$ cat src/rtl/div_11_reconstruct_if.sv
// ---------------------------------------------------------------------------
// div_11_reconstruct_if
// Handshake and data bundle for the divide-by-11 reconstructor.
//   in_valid / in_ready   : accept a quotient/remainder pair
//   q [X_W]               : quotient, unsigned
//   r [4]                 : remainder, legal range 0..10
//   out_valid / out_ready : hand the rebuilt dividend to the consumer
//   x [X_W]               : low X_W bits of 11*q + r
//   ovf                   : 11*q + r does not fit in X_W bits
//   err                   : r was greater than 10 when the pair was accepted
// The slave modport is the reconstructor's side of the bundle.
// The master modport is the producer/consumer side.
// ---------------------------------------------------------------------------
interface div_11_reconstruct_if #(
   parameter int X_W = 32
);
   logic           in_valid;
   logic           in_ready;
   logic [X_W-1:0] q;
   logic [3:0]     r;
   logic           out_valid;
   logic           out_ready;
   logic [X_W-1:0] x;
   logic           ovf;
   logic           err;

   modport slave (
      input  in_valid, q, r, out_ready,
      output in_ready, out_valid, x, ovf, err
   );

   modport master (
      output in_valid, q, r, out_ready,
      input  in_ready, out_valid, x, ovf, err
   );
endinterface

$ cat src/rtl/div_11_reconstruct.sv
// ---------------------------------------------------------------------------
// div_11_reconstruct
// Rebuilds the dividend x = 11*q + r from a quotient/remainder pair.
// It processes one 4-bit digit of q per cycle, starting from the least
// significant digit. It flags an illegal remainder (err) and any result that
// does not fit in X_W bits (ovf).
//   clk : clock, every register updates on its rising edge
//   rst : synchronous, active-high reset
//   bus : div_11_reconstruct_if.slave carrying the in/out handshakes, q, r,
//         x, ovf and err
// Latency: for an accept edge at cycle 0, out_valid is high from cycle X_W/4+1.
// The result is held until out_ready.
// ---------------------------------------------------------------------------
module div_11_reconstruct #(
   parameter int X_W = 32
) (
   input logic                clk,
   input logic                rst,
   div_11_reconstruct_if.slave bus
);

   localparam int NIB   = X_W / 4;
   localparam int CNT_W = (NIB > 1) ? $clog2(NIB) : 1;

   typedef enum logic [1:0] {
      IDLE,
      RUN,
      DONE
   } state_t;

   state_t           r_state;
   logic [X_W-1:0]   r_qs;
   logic [4:0]       r_carry;
   logic [CNT_W-1:0] r_cnt;
   logic [X_W-1:0]   r_x;
   logic             r_ovf;
   logic             r_err;
   logic [7:0]       w_t;

   // One digit step: 11*digit + carry peaks at 11*15 + 15 = 180, so 8 bits
   // always hold it exactly. The high nibble is the carry into the next digit.
   assign w_t = (8'd11 * {4'd0, r_qs[3:0]}) + {3'd0, r_carry};

   // Handshake flags decode straight from the state register.
   // in_ready is also masked by rst, so nothing is accepted while reset is high.
   assign bus.in_ready  = (r_state == IDLE) && !rst;
   assign bus.out_valid = (r_state == DONE);
   assign bus.x         = r_x;
   assign bus.ovf       = r_ovf;
   assign bus.err       = r_err;

   // Single-process FSM.
   // Each result digit is shifted in at the MSB end. After NIB steps the
   // least significant digit has reached x[3:0] and no separate
   // reassembly pass is needed.
   always_ff @(posedge clk) begin
      if (rst) begin
         r_state <= IDLE;
         r_qs    <= '0;
         r_carry <= '0;
         r_cnt   <= '0;
         r_x     <= '0;
         r_ovf   <= 1'b0;
         r_err   <= 1'b0;
      end else begin
         case (r_state)
            IDLE: begin
               if (bus.in_valid) begin
                  r_qs    <= bus.q;
                  r_carry <= {1'b0, bus.r};
                  r_err   <= (bus.r > 4'd10);
                  r_cnt   <= '0;
                  r_state <= RUN;
               end
            end
            RUN: begin
               r_x     <= {w_t[3:0], r_x[X_W-1:4]};
               r_qs    <= r_qs >> 4;
               r_carry <= {1'b0, w_t[7:4]};
               r_cnt   <= r_cnt + 1'b1;
               if (r_cnt == CNT_W'(NIB - 1)) begin
                  // Any carry left after the top digit is weight 2^X_W or more.
                  r_ovf   <= (w_t[7:4] != 4'd0);
                  r_state <= DONE;
               end
            end
            DONE: begin
               if (bus.out_ready) begin
                  r_state <= IDLE;
               end
            end
            default: begin
               r_state <= IDLE;
            end
         endcase
      end
   end

endmodule

$ cat src/flat_wrapper.sv
// flat-port wrapper written by rule: the top's interface ports become plain ports
module div_11_reconstruct_flat 
#(
   parameter int X_W = 32
)
  (clk, rst, bus_in_valid, bus_q, bus_r, bus_out_ready, bus_in_ready, bus_out_valid, bus_x, bus_ovf, bus_err);
  div_11_reconstruct_if #(.X_W(X_W)) bus_i ();
  input logic clk;
  input logic rst;
  input wire logic [$bits(bus_i.in_valid)-1:0] bus_in_valid;
  input wire logic [$bits(bus_i.q)-1:0] bus_q;
  input wire logic [$bits(bus_i.r)-1:0] bus_r;
  input wire logic [$bits(bus_i.out_ready)-1:0] bus_out_ready;
  output wire logic [$bits(bus_i.in_ready)-1:0] bus_in_ready;
  output wire logic [$bits(bus_i.out_valid)-1:0] bus_out_valid;
  output wire logic [$bits(bus_i.x)-1:0] bus_x;
  output wire logic [$bits(bus_i.ovf)-1:0] bus_ovf;
  output wire logic [$bits(bus_i.err)-1:0] bus_err;
  assign bus_i.in_valid = bus_in_valid;
  assign bus_i.q = bus_q;
  assign bus_i.r = bus_r;
  assign bus_i.out_ready = bus_out_ready;
  assign bus_in_ready = bus_i.in_ready;
  assign bus_out_valid = bus_i.out_valid;
  assign bus_x = bus_i.x;
  assign bus_ovf = bus_i.ovf;
  assign bus_err = bus_i.err;
  div_11_reconstruct #(.X_W(X_W)) u_core (.clk(clk), .rst(rst), .bus(bus_i));
endmodule
$ cat config.mk
export PLATFORM = ihp-sg13g2
export DESIGN_NAME = div_11_reconstruct_flat
export DESIGN_NICKNAME = d
export VERILOG_FILES = /design/src/rtl/div_11_reconstruct_if.sv /design/src/rtl/div_11_reconstruct.sv /design/src/flat_wrapper.sv
export SDC_FILE = /design/constraint.sdc
export NUM_CORES = 1
export LEC_CHECK = 0
export CAP_MARGIN = 0
export CORE_MARGIN = 20
export CORE_UTILIZATION = 55
export DETAILED_ROUTE_END_ITERATION = 6
export DONT_BUFFER_PORTS = 1
export GPL_ROUTABILITY_DRIVEN = 0
export PLACE_DENSITY = 0.84
export SYNTH_ARGS = -nofsm -noshare
export SYNTH_HDL_FRONTEND = slang
export SYNTH_SLANG_ARGS = --single-unit
$ cat constraint.sdc
create_clock -name clk -period 1.7 [get_ports clk]
set_input_delay 0.255 -clock clk [delete_from_list [all_inputs] [get_ports clk]]
set_output_delay 0.255 -clock clk [all_outputs]
set_load 0.01 [all_outputs]
* After elaboration in Yosys (flattened, before gate mapping) *
Index checks and enable logic that the tools add are counted.

word-level totals
  register bits = 76
  output and inout port bits = 36
  logic and storage cells = 36

cells by class
  add/sub/neg operators = 2
  $mul = 1
  magnitude comparators = 1
  equality and inequality tests = 6
  muxes and demuxes = 10
  reductions and logical operators = 9

operators with widths
  operator               number
  $pmux W32 S2           1
  $mux W32               1
  $pmux W5 S2            1
  $add A8 B5 Y8          1
  $mul A4 B4 Y8 const A  1
  $mux W2                3
  $pmux W2 S3            1
  $pmux W3 S2            1
  $reduce_and A2 Y1      3
  $mux W5                1
  $gt A4 B4 Y1 const B   1
  $ne A2 B2 Y1 const B   2
  $reduce_bool A4 Y1     1
  $add A3 B1 Y3 const B  1
  $eq A3 B3 Y1 const B   1
  $mux W3                1
  $reduce_and A3 Y1      1
  $eq A2 B1 Y1 const B   1
  $eq A2 B2 Y1 const B   1
  $logic_not A2 Y1       1
  $ne A2 B1 Y1 const B   1
  $reduce_bool A2 Y1     1
  $logic_and A1 B1 Y1    1
  $logic_not A1 Y1       1

* Longest topological paths before layout *
Gate-level depths: netlist of run 1.

  word-level depth = 3
  gate-level depth with buffers = 9
  depth with buffers taken out = 7

* Worst setup path before layout of run 1 *
OpenSTA, ideal clock, no wires.

  path kind = register to register
  start point = reg u_core.r_qs[2]
  end point = reg u_core.r_ovf (netlist: u_core.bus.ovf)
  setup time = 0.132 ns
  arrival time = 1.247 ns
  required time = 1.568 ns
  path slack = 0.321 ns
  cell stages (with the launch flop) = 9
  path through = dfrbpq_1 buf_8 xor2_1 and2_1 a221oi_1 o21ai_1 a22oi_1 nor4_2 a221oi_1

between the ends
  word-level cells in the longest chain between the ends = 3

ends and longest elaborated chain
  item                      line                      RTL
  start: declaration        div_11_reconstruct.sv:32  logic [X_W-1:0] r_qs;
  start signal: assignment  div_11_reconstruct.sv:69  r_qs <= bus.q;
  start signal: assignment  div_11_reconstruct.sv:78  r_qs <= r_qs >> 4;
  $mul A4 B4 Y8             div_11_reconstruct.sv:42  assign w_t = (8'd11 * {4'd0, r_qs[3:0]}) + {3'd0, r_carry};
  $add A8 B5 Y8             div_11_reconstruct.sv:42
  $reduce_bool A4 Y1        div_11_reconstruct.sv:83  r_ovf <= (w_t[7:4] != 4'd0);
  end signal: assignment    div_11_reconstruct.sv:83
  end: declaration          div_11_reconstruct.sv:36  logic r_ovf;

No other way between the ends.
A chain may end at the register's enable or synchronous reset.

* Worst setup path in the final report of run 1 *
  start point = reg u_core.r_qs[1]
  end point = reg u_core.r_ovf (netlist: u_core.bus.ovf)

The elaborated chain is that of the path after synthesis.

==> impl_metrics.xml, run 1 <==
<?xml version="1.0" encoding="UTF-8"?>
<metrics>
  <group name="timing">
    <metric name="fmax" unit="GHz">0.632</metric>
    <metric name="timing.max_slew.rel_slack" unit="%">75.9</metric>
    <metric name="timing.final.ws_setup" unit="ns">0.117</metric>
    <metric name="hold_viol" unit="">0</metric>
    <metric name="timing.final.max_slew_violations" unit="">0</metric>
    <metric name="setup_viol" unit="">0</metric>
    <metric name="worstMarginPinSlew" unit="ns">0.604</metric>
    <metric name="drv_fanout" unit="">3</metric>
    <metric name="totalNegativeSetupSlack" unit="ns">0</metric>
    <metric name="final.min_clock_period" unit="ns">1.58</metric>
    <metric name="fin_skew" unit="ns">0.00452</metric>
    <metric name="rsz0062_at_grt" unit="">false</metric>
    <metric name="period_share" unit="%">93.1</metric>
  </group>
  <group name="power_and_ir_drop">
    <metric name="static-leakage-power" unit="nW">303</metric>
    <metric name="total_power_draw" unit="W">0.00405</metric>
    <metric name="powerDensity" unit="mW/mm^2">486</metric>
    <metric name="ir_worst_vdd" unit="mV">4.49</metric>
  </group>
  <group name="finish">
    <metric name="final_core_utilization" unit="%">65.9</metric>
    <metric name="diode_count" unit="">0</metric>
    <metric name="drive_gt1_share" unit="%">4.15</metric>
    <metric name="nNetsFinal" unit="">639</metric>
    <metric name="final_cell_count_no_fill" unit="">602</metric>
    <metric name="n_fill_cell" unit="">649</metric>
    <metric name="area_growth_syn_to_layout" unit="%">13.5</metric>
  </group>
  <group name="die">
    <metric name="well_tap_count" unit="">0</metric>
    <metric name="io-pin-count" unit="">76</metric>
    <metric name="num_rows" unit="">29</metric>
    <metric name="die_width" unit="um">155</metric>
    <metric name="placeableCoreArea" unit="sq mm">0.0126</metric>
    <metric name="start_util" unit="%">58.0</metric>
    <metric name="dieHeight" unit="um">155</metric>
    <metric name="die_area" unit="sq mm">0.0242</metric>
  </group>
  <group name="logic_synthesis">
    <metric name="synth.most_common_cell" unit="">nand2_1</metric>
    <metric name="post_synth_top_area_cell" unit="">dfrbpq_1</metric>
    <metric name="netlist.area_leader.share" unit="%">50.1</metric>
    <metric name="yosysWarningCount" unit="">1</metric>
    <metric name="synth_ff_type" unit="">dfrbpq_1</metric>
    <metric name="post_synth_most_frequent_cells" unit="">nand2_1, a21oi_1, dfrbpq_1</metric>
    <metric name="synthesis.area" unit="sq mm">0.00733</metric>
    <metric name="number_of_library_cell_types_mapped_by_synthesis" unit="">31</metric>
    <metric name="yosys-top-cells-area" unit="">dfrbpq_1, nand2_1, a21oi_1</metric>
    <metric name="synth.ff_latch_count" unit="">75</metric>
    <metric name="number_of_cells_produced_by_synthesis" unit="">498</metric>
    <metric name="synth-seq-area-share" unit="%">50.1</metric>
    <metric name="synth_area_per_cell" unit="sq um">14.7</metric>
  </group>
  <group name="setup_path">
    <metric name="timing.critical_path.arrival" unit="ns">1.79</metric>
    <metric name="critical_path_fanout_max" unit="">8</metric>
    <metric name="ff2ff_path_depth" unit="">7</metric>
    <metric name="r2r_start" unit="">u_core.r_qs[1]$_SDFFE_PP0P_</metric>
    <metric name="startpoint_class_of_the_critical_path" unit="">register</metric>
    <metric name="reg2reg_slack" unit="ns">0.12</metric>
    <metric name="crit_required" unit="ns">1.90</metric>
    <metric name="path_class" unit="">reg2reg</metric>
    <metric name="crit_path_end_kind" unit="">register</metric>
    <metric name="r2r-end" unit="">u_core.bus.ovf$_SDFFE_PP0P_</metric>
  </group>
  <group name="clock_network">
    <metric name="clock_tree.root_cell" unit="">buf_4</metric>
    <metric name="clock_path_buffers" unit="">2</metric>
    <metric name="ctsResizeCount" unit="">0</metric>
    <metric name="ctsHtreeMaxLevel" unit="">4</metric>
    <metric name="clock_latency_late_sink" unit="ns">0.34</metric>
    <metric name="cts_tree" unit="">built</metric>
    <metric name="cts_made_buffers" unit="">17</metric>
    <metric name="cts.clk_slew.worst_paths" unit="ns">0.03</metric>
    <metric name="tritoncts_sink_count" unit="">75</metric>
  </group>
  <group name="global_routing">
    <metric name="grt_first_pass_wirelength" unit="mm">21.8</metric>
    <metric name="grt_antenna_before_repair" unit="">0</metric>
    <metric name="grt.total_usage" unit="%">8.01</metric>
    <metric name="largest_net_degree_at_the_start_of_global_routing" unit="">62</metric>
    <metric name="number_of_global_route_vias_before_repair" unit="">3379</metric>
    <metric name="grt-ovfl-total" unit="">0</metric>
  </group>
  <group name="place">
    <metric name="post-dp-hpwl" unit="mm">10.5</metric>
    <metric name="buffer_ports.inserted" unit="">0</metric>
    <metric name="pre_cts_slack" unit="ns">0.0929</metric>
    <metric name="placed_cells_incl_taps" unit="">572</metric>
  </group>
  <group name="run_status">
    <metric name="run_status" unit="">finished with violations</metric>
    <metric name="violations" unit="">fanout limit</metric>
  </group>
  <group name="worst_hold_path">
    <metric name="min_delay_worst_endpoint" unit="">u_core.r_carry[1]$_SDFFE_PP0P_</metric>
    <metric name="worst_hold_path_type" unit="">in2reg</metric>
    <metric name="hold_start" unit="">rst</metric>
    <metric name="worst_hold_path.num_cells" unit="">2</metric>
  </group>
  <group name="route">
    <metric name="drt_first_iter_violations" unit="">230</metric>
    <metric name="route.vias.total" unit="">3525</metric>
    <metric name="routed_via_density" unit="">5.86</metric>
    <metric name="first_pass_iters" unit="">5</metric>
    <metric name="ant_nets" unit="">0</metric>
    <metric name="route.detailed.drc" unit="">0</metric>
    <metric name="detail_route.wirelength" unit="mm">14.1</metric>
    <metric name="wl_per_cell" unit="um">23.4</metric>
  </group>
  <group name="run">
    <metric name="drv.max_cap_violation_count" unit="">0</metric>
  </group>
</metrics>
[cell type report]
cell class	count	area [sq um]	share of cell area, %
Clock buffer	17	392	4.71
Sequential cell	75	3670	44.2
Multi-Input combinational cell	370	3220	38.7
Clock inverter	5	27.2	0.327
Tie cell	75	544	6.54
Inverter	10	58.1	0.698
Timing Repair Buffer	50	401	4.82
[state kept, by name (all words and copies together) (netlist names)]
register / flops
u_core.bus.x: 32
u_core.bus.ovf: 1
u_core.r_cnt: 3
u_core.r_qs: 32
u_core.r_state: 2
u_core.r_carry: 4
u_core.bus.err: 1
[stage by stage]
step	hold WS, ns	area [sq um]
2_1_floorplan	0.284	7870
3_3_place_gp	0.293	7810
3_5_place_dp	0.298	7810
4_1_cts	0.0157	8260
5_1_grt	0.0354	8320
6_report	0.0524	8320
[per-layer routing]
layer | vias up | wire (um) | track usage, %
Metal1 | 1847 | - | -
Metal2 | 1577 | 7360 | 21.5
Metal3 | 101 | 6060 | 11.8
Metal4 | 0 | 641 | 0
Metal5 | - | 0 | 0
[timing repair]
action                                 4_1_cts  5_1_grt
hold buffers                                 2        2
setup buffers                                0        1
endpoints found under the hold margin       17       25
setup endpoints to repair                    0        3
[logic make-up (layout without fill, tap and decap cells)]
logic type | Yosys count | in the layout | share of synthesized area [%]
xor+xnor | 10 | 10 | 1.98
buf+inv | 52 | 82 | 5.77
simple gates | 224 | 224 | 24.2
other cells | 1 | 75 | 0.0990
flops | 75 | 75 | 50.1
mux | 3 | 3 | 0.743
compound gates | 133 | 133 | 17.1
[worst max path at each step]
stage                                      from  cells after the start                              to  slack (ns)
global route        u_core.r_qs[1]$_SDFFE_PP0P_                      7  u_core.r_carry[2]$_SDFFE_PP0P_        0.02
floorplan           u_core.r_qs[2]$_SDFFE_PP0P_                      8     u_core.bus.ovf$_SDFFE_PP0P_        0.32
global placement    u_core.r_qs[2]$_SDFFE_PP0P_                      7     u_core.bus.ovf$_SDFFE_PP0P_        0.23
CTS                 u_core.r_qs[1]$_SDFFE_PP0P_                      7     u_core.bus.ovf$_SDFFE_PP0P_        0.09
detailed placement  u_core.r_qs[1]$_SDFFE_PP0P_                      7     u_core.bus.ovf$_SDFFE_PP0P_        0.09
finish              u_core.r_qs[1]$_SDFFE_PP0P_                      7     u_core.bus.ovf$_SDFFE_PP0P_        0.12
[critical path: stages (launching register included)]
cell      delay (ns)
dfrbpq_1        0.23
buf_2           0.15
o21ai_1         0.21
a221oi_1        0.17
o21ai_1         0.27
a22oi_1         0.17
nor4_2          0.16
a221oi_1        0.10
[placed cells by master (no fill, tap or decap), types with 2 or more instances in the layout]
cell and count:
a21o_1 2, a21oi_1 100, a221oi_1 4, a22oi_1 10
and2_1 5, and3_1 2, buf_1 45, buf_8 16
dfrbpq_1 75, dlygate4sd3_1 4, inv_1 13, inv_2 2
mux2_1 3, nand2_1 126, nand2b_1 4, nand3b_1 3
nand4_1 2, nor2_1 54, nor2b_1 9, nor3_1 10
nor4_2 2, o21ai_1 17, or2_1 2, tiehi 75
xnor2_1 5, xor2_1 5
[power by group]
| group | total (W) | switching (W) | internal, W |
|---|---|---|---|
| Combinational | 0.000334 | 0.000215 | 0.000119 |
| Sequential | 0.00252 | 0.0000443 | 0.00248 |
| Clock | 0.00119 | 0.000475 | 0.000718 |
(Power assumes the default switching activity.)
==> inputs of run 2 (changes only) <==
--- a/config.mk
+++ b/config.mk
@@ -5,13 +5,15 @@
 export SDC_FILE = /design/constraint.sdc
 export NUM_CORES = 1
 export LEC_CHECK = 0
+export ABC_AREA = 1
 export CAP_MARGIN = 0
 export CORE_MARGIN = 20
 export CORE_UTILIZATION = 55
+export CTS_BUF_LIST = sg13g2_buf_16
 export DETAILED_ROUTE_END_ITERATION = 6
 export DONT_BUFFER_PORTS = 1
 export GPL_ROUTABILITY_DRIVEN = 0
-export PLACE_DENSITY = 0.84
+export PLACE_DENSITY = 0.85
 export SYNTH_ARGS = -nofsm -noshare
 export SYNTH_HDL_FRONTEND = slang
 export SYNTH_SLANG_ARGS = --single-unit
==> run 2 against run 1 <==
The flow still finishes with violations (fanout limit). Critical path depth is 5 higher. Register-to-register slack better by 0.08 ns. Area after synthesis is 6.4% lower. Setup slack better by 0.081 ns. Via count down 10%. Hold slack better by 0.041 ns. Critical endpoint unchanged.
==> impl_metrics.xml, run 2 <==
<?xml version="1.0" encoding="UTF-8"?>
<metrics>
  <group name="run_status">
    <metric name="run_status" unit="">finished with violations</metric>
    <metric name="violations" unit="">fanout limit</metric>
  </group>
  <group name="finish">
    <metric name="leading_cell_type_in_the_layout_fill_and_taps_excluded" unit="">a21oi_1</metric>
    <metric name="mostFrequentLayoutCells" unit="">a21oi_1, tiehi, dfrbpq_1, o21ai_1, buf_1</metric>
    <metric name="area_growth_syn_to_layout" unit="%">20.6</metric>
    <metric name="drive_gt1_share" unit="%">7.33</metric>
    <metric name="diode_count" unit="">0</metric>
    <metric name="nNetsFinal" unit="">583</metric>
    <metric name="n_fill_cell" unit="">521</metric>
  </group>
  <group name="power_and_ir_drop">
    <metric name="share_of_total_power_in_combinational_logic" unit="%">7.6</metric>
    <metric name="static-leakage-power" unit="nW">278</metric>
    <metric name="net-switching-power" unit="W">0.000926</metric>
    <metric name="power.clock.fraction" unit="%">40.3</metric>
    <metric name="ir_worst_vdd" unit="mV">10.2</metric>
    <metric name="share_seq_of_total_power" unit="%">52.1</metric>
    <metric name="internal_power" unit="W">0.00415</metric>
    <metric name="powerDensity" unit="mW/mm^2">613</metric>
    <metric name="switching_share" unit="%">18.3</metric>
  </group>
  <group name="die">
    <metric name="die_width" unit="um">152</metric>
    <metric name="die_area" unit="sq mm">0.0230</metric>
    <metric name="start_util" unit="%">58.2</metric>
    <metric name="well_tap_count" unit="">0</metric>
    <metric name="placeableCoreArea" unit="sq mm">0.0118</metric>
    <metric name="dieHeight" unit="um">152</metric>
    <metric name="io-pin-count" unit="">76</metric>
    <metric name="num_rows" unit="">28</metric>
  </group>
  <group name="clock_network">
    <metric name="cts_made_buffers" unit="">17</metric>
    <metric name="clock_latency_late_sink" unit="ns">0.21</metric>
    <metric name="post-cts-setup-buffer-count" unit="">0</metric>
    <metric name="cts_tree" unit="">built</metric>
    <metric name="tritoncts_sink_count" unit="">75</metric>
    <metric name="clock_path_buffers" unit="">2</metric>
    <metric name="clock_tree.root_cell" unit="">buf_16</metric>
    <metric name="ctsHtreeMaxLevel" unit="">4</metric>
    <metric name="cts.clk_slew.worst_paths" unit="ns">0.02</metric>
  </group>
  <group name="timing">
    <metric name="setup_viol" unit="">0</metric>
    <metric name="drv_fanout" unit="">1</metric>
    <metric name="worstMarginPinSlew" unit="ns">0.296</metric>
    <metric name="final.min_clock_period" unit="ns">1.50</metric>
    <metric name="fmax" unit="GHz">0.666</metric>
    <metric name="timing.final.ws_setup" unit="ns">0.199</metric>
    <metric name="fin_skew" unit="ns">0.00491</metric>
    <metric name="period_share" unit="%">88.3</metric>
    <metric name="totalNegativeSetupSlack" unit="ns">0</metric>
    <metric name="hold_viol" unit="">0</metric>
    <metric name="timing.final.max_slew_violations" unit="">0</metric>
    <metric name="timing.max_slew.rel_slack" unit="%">88.2</metric>
    <metric name="rsz0062_at_grt" unit="">false</metric>
  </group>
  <group name="route">
    <metric name="routed_via_density" unit="">5.80</metric>
    <metric name="metal4WireLength" unit="um">425</metric>
    <metric name="route.vias.total" unit="">3166</metric>
    <metric name="drt_first_iter_violations" unit="">222</metric>
    <metric name="routedLengthmetal2" unit="mm">7.23</metric>
    <metric name="first_pass_iters" unit="">4</metric>
    <metric name="wl_per_cell" unit="um">24.6</metric>
    <metric name="wl_metal3" unit="mm">5.76</metric>
    <metric name="ant_nets" unit="">0</metric>
    <metric name="route.detailed.drc" unit="">0</metric>
    <metric name="detail_route.wirelength" unit="mm">13.4</metric>
  </group>
  <group name="logic_synthesis">
    <metric name="synthesis.area" unit="sq mm">0.00686</metric>
    <metric name="synth-seq-area-share" unit="%">53.5</metric>
    <metric name="yosysWarningCount" unit="">1</metric>
    <metric name="number_of_cells_produced_by_synthesis" unit="">431</metric>
    <metric name="synth_area_per_cell" unit="sq um">15.9</metric>
    <metric name="post_synth_top_area_cell" unit="">dfrbpq_1</metric>
    <metric name="yosys-top-cells-area" unit="">dfrbpq_1, a21oi_1, o21ai_1</metric>
    <metric name="number_of_library_cell_types_mapped_by_synthesis" unit="">25</metric>
    <metric name="netlist.area_leader.share" unit="%">53.5</metric>
    <metric name="synth.ff_latch_count" unit="">75</metric>
    <metric name="synth.most_common_cell" unit="">a21oi_1</metric>
    <metric name="post_synth_most_frequent_cells" unit="">a21oi_1, dfrbpq_1, o21ai_1</metric>
    <metric name="synth_ff_type" unit="">dfrbpq_1</metric>
  </group>
  <group name="setup_path">
    <metric name="crit_required" unit="ns">1.79</metric>
    <metric name="reg2reg_slack" unit="ns">0.20</metric>
    <metric name="crit_path_end_kind" unit="">register</metric>
    <metric name="critical_path_depth" unit="">12</metric>
    <metric name="timing.critical_path.arrival" unit="ns">1.59</metric>
    <metric name="path_common_cell" unit="">nor2_1</metric>
    <metric name="ff2ff_path_depth" unit="">12</metric>
    <metric name="critical-path-max-stage-delay" unit="ns">0.25</metric>
    <metric name="timing.critical_path.max_delay_family" unit="">simple AND/OR/NAND/NOR gates</metric>
    <metric name="ordered_list_of_cells_on_the_worst_path" unit="">xnor2_1, nand2_1, a22oi_1, xnor2_1, nor2_1, nor2b_2, nor2b_2, nand2_2, nand2_1, nand3_1, nor2_1, nor2_1</metric>
    <metric name="r2r-end" unit="">u_core.bus.ovf$_SDFFE_PP0P_</metric>
    <metric name="crit_buf_inv" unit="">0</metric>
    <metric name="r2r_start" unit="">u_core.r_qs[2]$_SDFFE_PP0P_</metric>
    <metric name="critical_path_fanout_max" unit="">8</metric>
    <metric name="slowest_stage" unit="">dfrbpq_2</metric>
    <metric name="startpoint_class_of_the_critical_path" unit="">register</metric>
    <metric name="path_class" unit="">reg2reg</metric>
  </group>
  <group name="worst_hold_path">
    <metric name="worst_hold_path.num_cells" unit="">1</metric>
    <metric name="hold_start" unit="">rst</metric>
    <metric name="min_delay_worst_endpoint" unit="">u_core.r_carry[1]$_SDFFE_PP0P_</metric>
    <metric name="worst_hold_path_type" unit="">in2reg</metric>
  </group>
  <group name="place">
    <metric name="post-dp-hpwl" unit="mm">10.2</metric>
    <metric name="pre_cts_slack" unit="ns">0.141</metric>
    <metric name="buffer_ports.inserted" unit="">0</metric>
  </group>
  <group name="global_routing">
    <metric name="grt_first_pass_wirelength" unit="mm">21.2</metric>
    <metric name="largest_net_degree_at_the_start_of_global_routing" unit="">17</metric>
    <metric name="grt.total_usage" unit="%">8.18</metric>
    <metric name="number_of_global_route_vias_before_repair" unit="">3197</metric>
    <metric name="grt_antenna_before_repair" unit="">0</metric>
    <metric name="grt-ovfl-total" unit="">0</metric>
  </group>
  <group name="run">
    <metric name="drv.max_cap_violation_count" unit="">0</metric>
  </group>
</metrics>
-- run 2: cell types whose count changed after synthesis, sizes merged, moves of 4 or more --
cell   previous run  this run
a22oi            10         6
and2              6         0
buf              42        29
inv              10        36
nand2           126        27
nand3             1        11
nor2             54        19
nor2b             9        33
o21ai            17        66
xnor2             5        11
xor2              5         1
-- run 2: repair_timing --
item | in CTS | in global routing
hold buffers | 0 | 0
gates resized for setup | 0 | 3
endpoints found under the setup margin | 0 | 4
-- run 2: cell families (layout without fill, tap and decap cells) --
| kind of cell | Yosys count | count (layout) | synth area share, % |
|---|---|---|---|
| flops | 75 | 75 | 53.5 |
| xor+xnor | 12 | 12 | 2.54 |
| compound gates | 174 | 174 | 23.4 |
| simple gates | 104 | 104 | 13.2 |
| other cells | 1 | 75 | 0.106 |
| buf+inv | 65 | 106 | 7.25 |
-- run 2: per-layer routing --
| metal | share of wire (%) | GRT usage, % | up-vias |
|---|---|---|---|
| Metal4 | 3.2 | 0.355 | 0 |
| Metal5 | 0 | 0 | - |
| Metal3 | 43 | 12.4 | 71 |
| Metal2 | 54 | 21.1 | 1427 |
| Metal1 | - | - | 1668 |
-- run 2: metrics by stage --
step                      hold WS (ns)  power [W]  cell area (sq um)  util [%]  cells
after floorplan                  0.264    0.00294               7400         -    505
after global placement           0.275    0.00301               7460      63.3    522
after detailed placement         0.296    0.00303               7470      63.4    524
after CTS                       0.0734    0.00509               8270      70.2    546
after global routing            0.0733    0.00522               8280      70.2    546
final                           0.0932    0.00507               8280      70.2    546
-- run 2: worst max path at each step --
stage                                              start                     endpoint  slack (ns)
after detailed placement     u_core.r_qs[2]$_SDFFE_PP0P_  u_core.bus.ovf$_SDFFE_PP0P_        0.14
after global placement    u_core.r_state[0]$_SDFFE_PP0P_  u_core.bus.ovf$_SDFFE_PP0P_        0.23
after floorplan              u_core.r_qs[2]$_SDFFE_PP0P_  u_core.bus.ovf$_SDFFE_PP0P_        0.38
final                        u_core.r_qs[2]$_SDFFE_PP0P_  u_core.bus.ovf$_SDFFE_PP0P_        0.20
after global routing         u_core.r_qs[2]$_SDFFE_PP0P_  u_core.bus.ovf$_SDFFE_PP0P_        0.04
after CTS                    u_core.r_qs[2]$_SDFFE_PP0P_  u_core.bus.ovf$_SDFFE_PP0P_        0.13
-- run 2: layout make-up --
| cell class | instances | area, sq um | share of cell area [%] |
|---|---|---|---|
| multi-input cells | 290 | 2680 | 32.4 |
| clock inverters | 5 | 27.2 | 0.329 |
| clock buffers | 17 | 771 | 9.32 |
| repair buffers | 48 | 363 | 4.38 |
| tie cells | 75 | 544 | 6.58 |
| inverters | 36 | 209 | 2.52 |
| flip-flops and latches | 75 | 3680 | 44.5 |
-- run 2: worst reg2reg max path, delay by kind of cell, from the launching register on --
kind	cells	stage delay, ns
compound gates	1	0.13
xor+xnor	2	0.32
flops	1	0.25
simple gates	9	0.69
-- run 2: power groups by stage --
| stage | registers, W | clock network, W | logic, W |
|---|---|---|---|
| 2_1_floorplan | 0.00262 | 0 | 0.000314 |
| 3_3_place_gp | 0.00265 | 0 | 0.000356 |
| 3_5_place_dp | 0.00266 | 0 | 0.000372 |
| 4_1_cts | 0.00264 | 0.00207 | 0.000381 |
| 5_1_grt | 0.00265 | 0.00213 | 0.000436 |
| 6_report | 0.00264 | 0.00204 | 0.000388 |
==> inputs of run 3 (changes only) <==
--- a/config.mk
+++ b/config.mk
@@ -5,7 +5,6 @@
 export SDC_FILE = /design/constraint.sdc
 export NUM_CORES = 1
 export LEC_CHECK = 0
-export ABC_AREA = 1
 export CAP_MARGIN = 0
 export CORE_MARGIN = 20
 export CORE_UTILIZATION = 55
@@ -13,7 +12,8 @@
 export DETAILED_ROUTE_END_ITERATION = 6
 export DONT_BUFFER_PORTS = 1
 export GPL_ROUTABILITY_DRIVEN = 0
-export PLACE_DENSITY = 0.85
+export PLACE_DENSITY = 0.84
+export SLEW_MARGIN = 10
 export SYNTH_ARGS = -nofsm -noshare
 export SYNTH_HDL_FRONTEND = slang
 export SYNTH_SLANG_ARGS = --single-unit
==> constraint.sdc (replaced) <==
create_clock -name clk -period 1.4 [get_ports clk]
set_input_delay 0.21 -clock clk [delete_from_list [all_inputs] [get_ports clk]]
set_output_delay 0.21 -clock clk [all_outputs]
set_load 0.01 [all_outputs]
==> run 3 against run 2 <==
The flow still finishes with violations (fanout limit). Die area is 5.0% higher. Core utilization fell by 0.41 points. Hold slack lost 0.039 ns. Clock-buffer cell count unchanged. Global-route usage increased by 0.13 points. Setup slack lost 0.17 ns. Critical path depth shrank 4. Critical endpoint unchanged. Largest cell class unchanged. Largest power group unchanged.
==> impl_metrics.xml, run 3 (synthesized netlist as in run 1, its figures left out) <==
<?xml version="1.0" encoding="UTF-8"?>
<metrics>
  <group name="finish">
    <metric name="final_cell_count_no_fill" unit="">613</metric>
    <metric name="mostFrequentLayoutCells" unit="">nand2_1, a21oi_1, tiehi, dfrbpq_1, nor2_1</metric>
    <metric name="drive_gt1_share" unit="%">7.01</metric>
    <metric name="area_growth_syn_to_layout" unit="%">20.3</metric>
    <metric name="diode_count" unit="">0</metric>
    <metric name="leading_cell_type_in_the_layout_fill_and_taps_excluded" unit="">nand2_1</metric>
    <metric name="final_core_utilization" unit="%">69.8</metric>
    <metric name="nNetsFinal" unit="">650</metric>
  </group>
  <group name="clock_network">
    <metric name="clock_latency_late_sink" unit="ns">0.21</metric>
    <metric name="cts_made_buffers" unit="">17</metric>
    <metric name="post_cts_hold_buffer_count" unit="">0</metric>
    <metric name="clock_tree.root_cell" unit="">buf_16</metric>
    <metric name="cts.clk_slew.worst_paths" unit="ns">0.03</metric>
    <metric name="ctsHtreeMaxLevel" unit="">4</metric>
    <metric name="cts_tree" unit="">built</metric>
    <metric name="clock_path_buffers" unit="">2</metric>
    <metric name="tritoncts_sink_count" unit="">75</metric>
  </group>
  <group name="worst_hold_path">
    <metric name="worst_hold_path_type" unit="">in2reg</metric>
  </group>
  <group name="timing">
    <metric name="fin_skew" unit="ns">0.00590</metric>
    <metric name="worstMarginPinSlew" unit="ns">0.280</metric>
    <metric name="hold_viol" unit="">0</metric>
    <metric name="rsz0062_at_grt" unit="">true</metric>
    <metric name="final.min_clock_period" unit="ns">1.37</metric>
    <metric name="setup_viol" unit="">0</metric>
    <metric name="timing.final.max_slew_violations" unit="">0</metric>
    <metric name="fmax" unit="GHz">0.728</metric>
    <metric name="period_share" unit="%">98.1</metric>
    <metric name="drv_fanout" unit="">1</metric>
    <metric name="totalNegativeSetupSlack" unit="ns">0</metric>
    <metric name="timing.max_slew.rel_slack" unit="%">88.8</metric>
  </group>
  <group name="setup_path">
    <metric name="timing.critical_path.arrival" unit="ns">1.46</metric>
    <metric name="reg2reg_slack" unit="ns">0.03</metric>
    <metric name="startpoint_class_of_the_critical_path" unit="">register</metric>
    <metric name="path_class" unit="">reg2reg</metric>
    <metric name="crit_path_end_kind" unit="">register</metric>
    <metric name="critical_path_fanout_max" unit="">6</metric>
    <metric name="crit_required" unit="ns">1.48</metric>
  </group>
  <group name="die">
    <metric name="placeableCoreArea" unit="sq mm">0.0126</metric>
    <metric name="io-pin-count" unit="">76</metric>
    <metric name="num_rows" unit="">29</metric>
    <metric name="start_util" unit="%">58.0</metric>
    <metric name="dieHeight" unit="um">155</metric>
    <metric name="well_tap_count" unit="">0</metric>
    <metric name="die_width" unit="um">155</metric>
    <metric name="die_area" unit="sq mm">0.0242</metric>
  </group>
  <group name="run_status">
    <metric name="violations" unit="">fanout limit</metric>
    <metric name="run_status" unit="">finished with violations</metric>
  </group>
  <group name="power_and_ir_drop">
    <metric name="powerDensity" unit="mW/mm^2">677</metric>
    <metric name="static-leakage-power" unit="nW">288</metric>
    <metric name="ir_worst_vdd" unit="mV">7.61</metric>
    <metric name="total_power_draw" unit="W">0.00597</metric>
  </group>
  <group name="place">
    <metric name="post-dp-hpwl" unit="mm">10.9</metric>
    <metric name="placed_cells_incl_taps" unit="">586</metric>
    <metric name="buffer_ports.inserted" unit="">0</metric>
  </group>
  <group name="route">
    <metric name="route.vias.total" unit="">3603</metric>
    <metric name="route.detailed.drc" unit="">0</metric>
    <metric name="wl_per_cell" unit="um">23.5</metric>
    <metric name="first_pass_iters" unit="">4</metric>
    <metric name="detail_route.wirelength" unit="mm">14.4</metric>
    <metric name="drt_first_iter_violations" unit="">295</metric>
    <metric name="routed_via_density" unit="">5.88</metric>
    <metric name="ant_nets" unit="">0</metric>
  </group>
  <group name="run">
    <metric name="drv.max_cap_violation_count" unit="">0</metric>
  </group>
  <group name="global_routing">
    <metric name="grt.total_usage" unit="%">8.31</metric>
    <metric name="largest_net_degree_at_the_start_of_global_routing" unit="">78</metric>
    <metric name="grt_antenna_before_repair" unit="">0</metric>
    <metric name="grt_first_pass_wirelength" unit="mm">22.6</metric>
    <metric name="grt-ovfl-total" unit="">0</metric>
    <metric name="number_of_global_route_vias_before_repair" unit="">3471</metric>
  </group>
</metrics>
[run 3: cell count changes in the layout (fill, tap and decap cells not counted), moves of 5 or more]
cell     before  now
nor2b_1      31    7
nor2_1       16   54
nand3_1      11    1
buf_1        43   50
inv_1        40   13
and2_1        0    5
o21ai_1      66   17
nand2_1      22  125
xnor2_1      11    5
[run 3: final timing paths]
path                                 from                        endpoint  cells past startpoint
min                                   rst  u_core.r_carry[0]$_SDFFE_PP0P_                      1
max reg2reg   u_core.r_qs[2]$_SDFFE_PP0P_     u_core.bus.ovf$_SDFFE_PP0P_                      8
min reg2reg  u_core.r_qs[11]$_SDFFE_PP0P_    u_core.r_qs[11]$_SDFFE_PP0P_                      2
max           u_core.r_qs[2]$_SDFFE_PP0P_     u_core.bus.ovf$_SDFFE_PP0P_                      8
[run 3: final cells by class]
| cell class | count | area, sq um |
|---|---|---|
| Clock buffer | 17 | 771 |
| Clock inverter | 5 | 27.2 |
| Fill cell | 611 | 3810 |
| Inverter | 10 | 58.1 |
| Multi-Input combinational cell | 370 | 3240 |
| Sequential cell | 75 | 3680 |
| Tie cell | 75 | 544 |
| Timing Repair Buffer | 61 | 497 |
[run 3: power breakdown]
part / switching (W) / internal, W
logic: 0.000253 / 0.000163
registers: 0.0000548 / 0.00302
clock network: 0.000725 / 0.00176
total: 0.00103 / 0.00494
[run 3: metal layers]
metal / wire (um) / vias up / track usage, % / share of wire [%]
Metal5: 5 / - / 0 / 0.035
Metal4: 760 / 4 / 0.268 / 5.3
Metal3: 5740 / 128 / 11.6 / 40
Metal2: 7880 / 1607 / 22.8 / 55
Metal1: - / 1864 / - / -
[run 3: timing repair]
| action | CTS | global route |
|---|---|---|
| pin swaps | 2 | 4 |
| gates resized for setup | 0 | 10 |
| setup buffers | 3 | 2 |
| endpoints found under the setup margin | 2 | 6 |
[run 3: metrics by stage]
| step | worst slack (ns) | area [sq um] | hold slack, ns |
|---|---|---|---|
| 2_1_floorplan | 0.0211 | 7870 | 0.284 |
| 4_1_cts | 0.00630 | 8780 | 0.0652 |
| 3_5_place_dp | -0.0461 | 7950 | 0.299 |
| 6_report | 0.0263 | 8820 | 0.0540 |
| 5_1_grt | -0.0129 | 8820 | 0.0565 |
| 3_3_place_gp | 0.0548 | 7950 | 0.292 |
[run 3: worst max-delay path: stages (launching register included)]
cell and delay (ns):
dfrbpq_2 0.21, xor2_1 0.16, buf_1 0.13, nand4_1 0.15, o21ai_1 0.08, buf_2 0.12, a22oi_1 0.12, nor4_2 0.17
a221oi_1 0.10
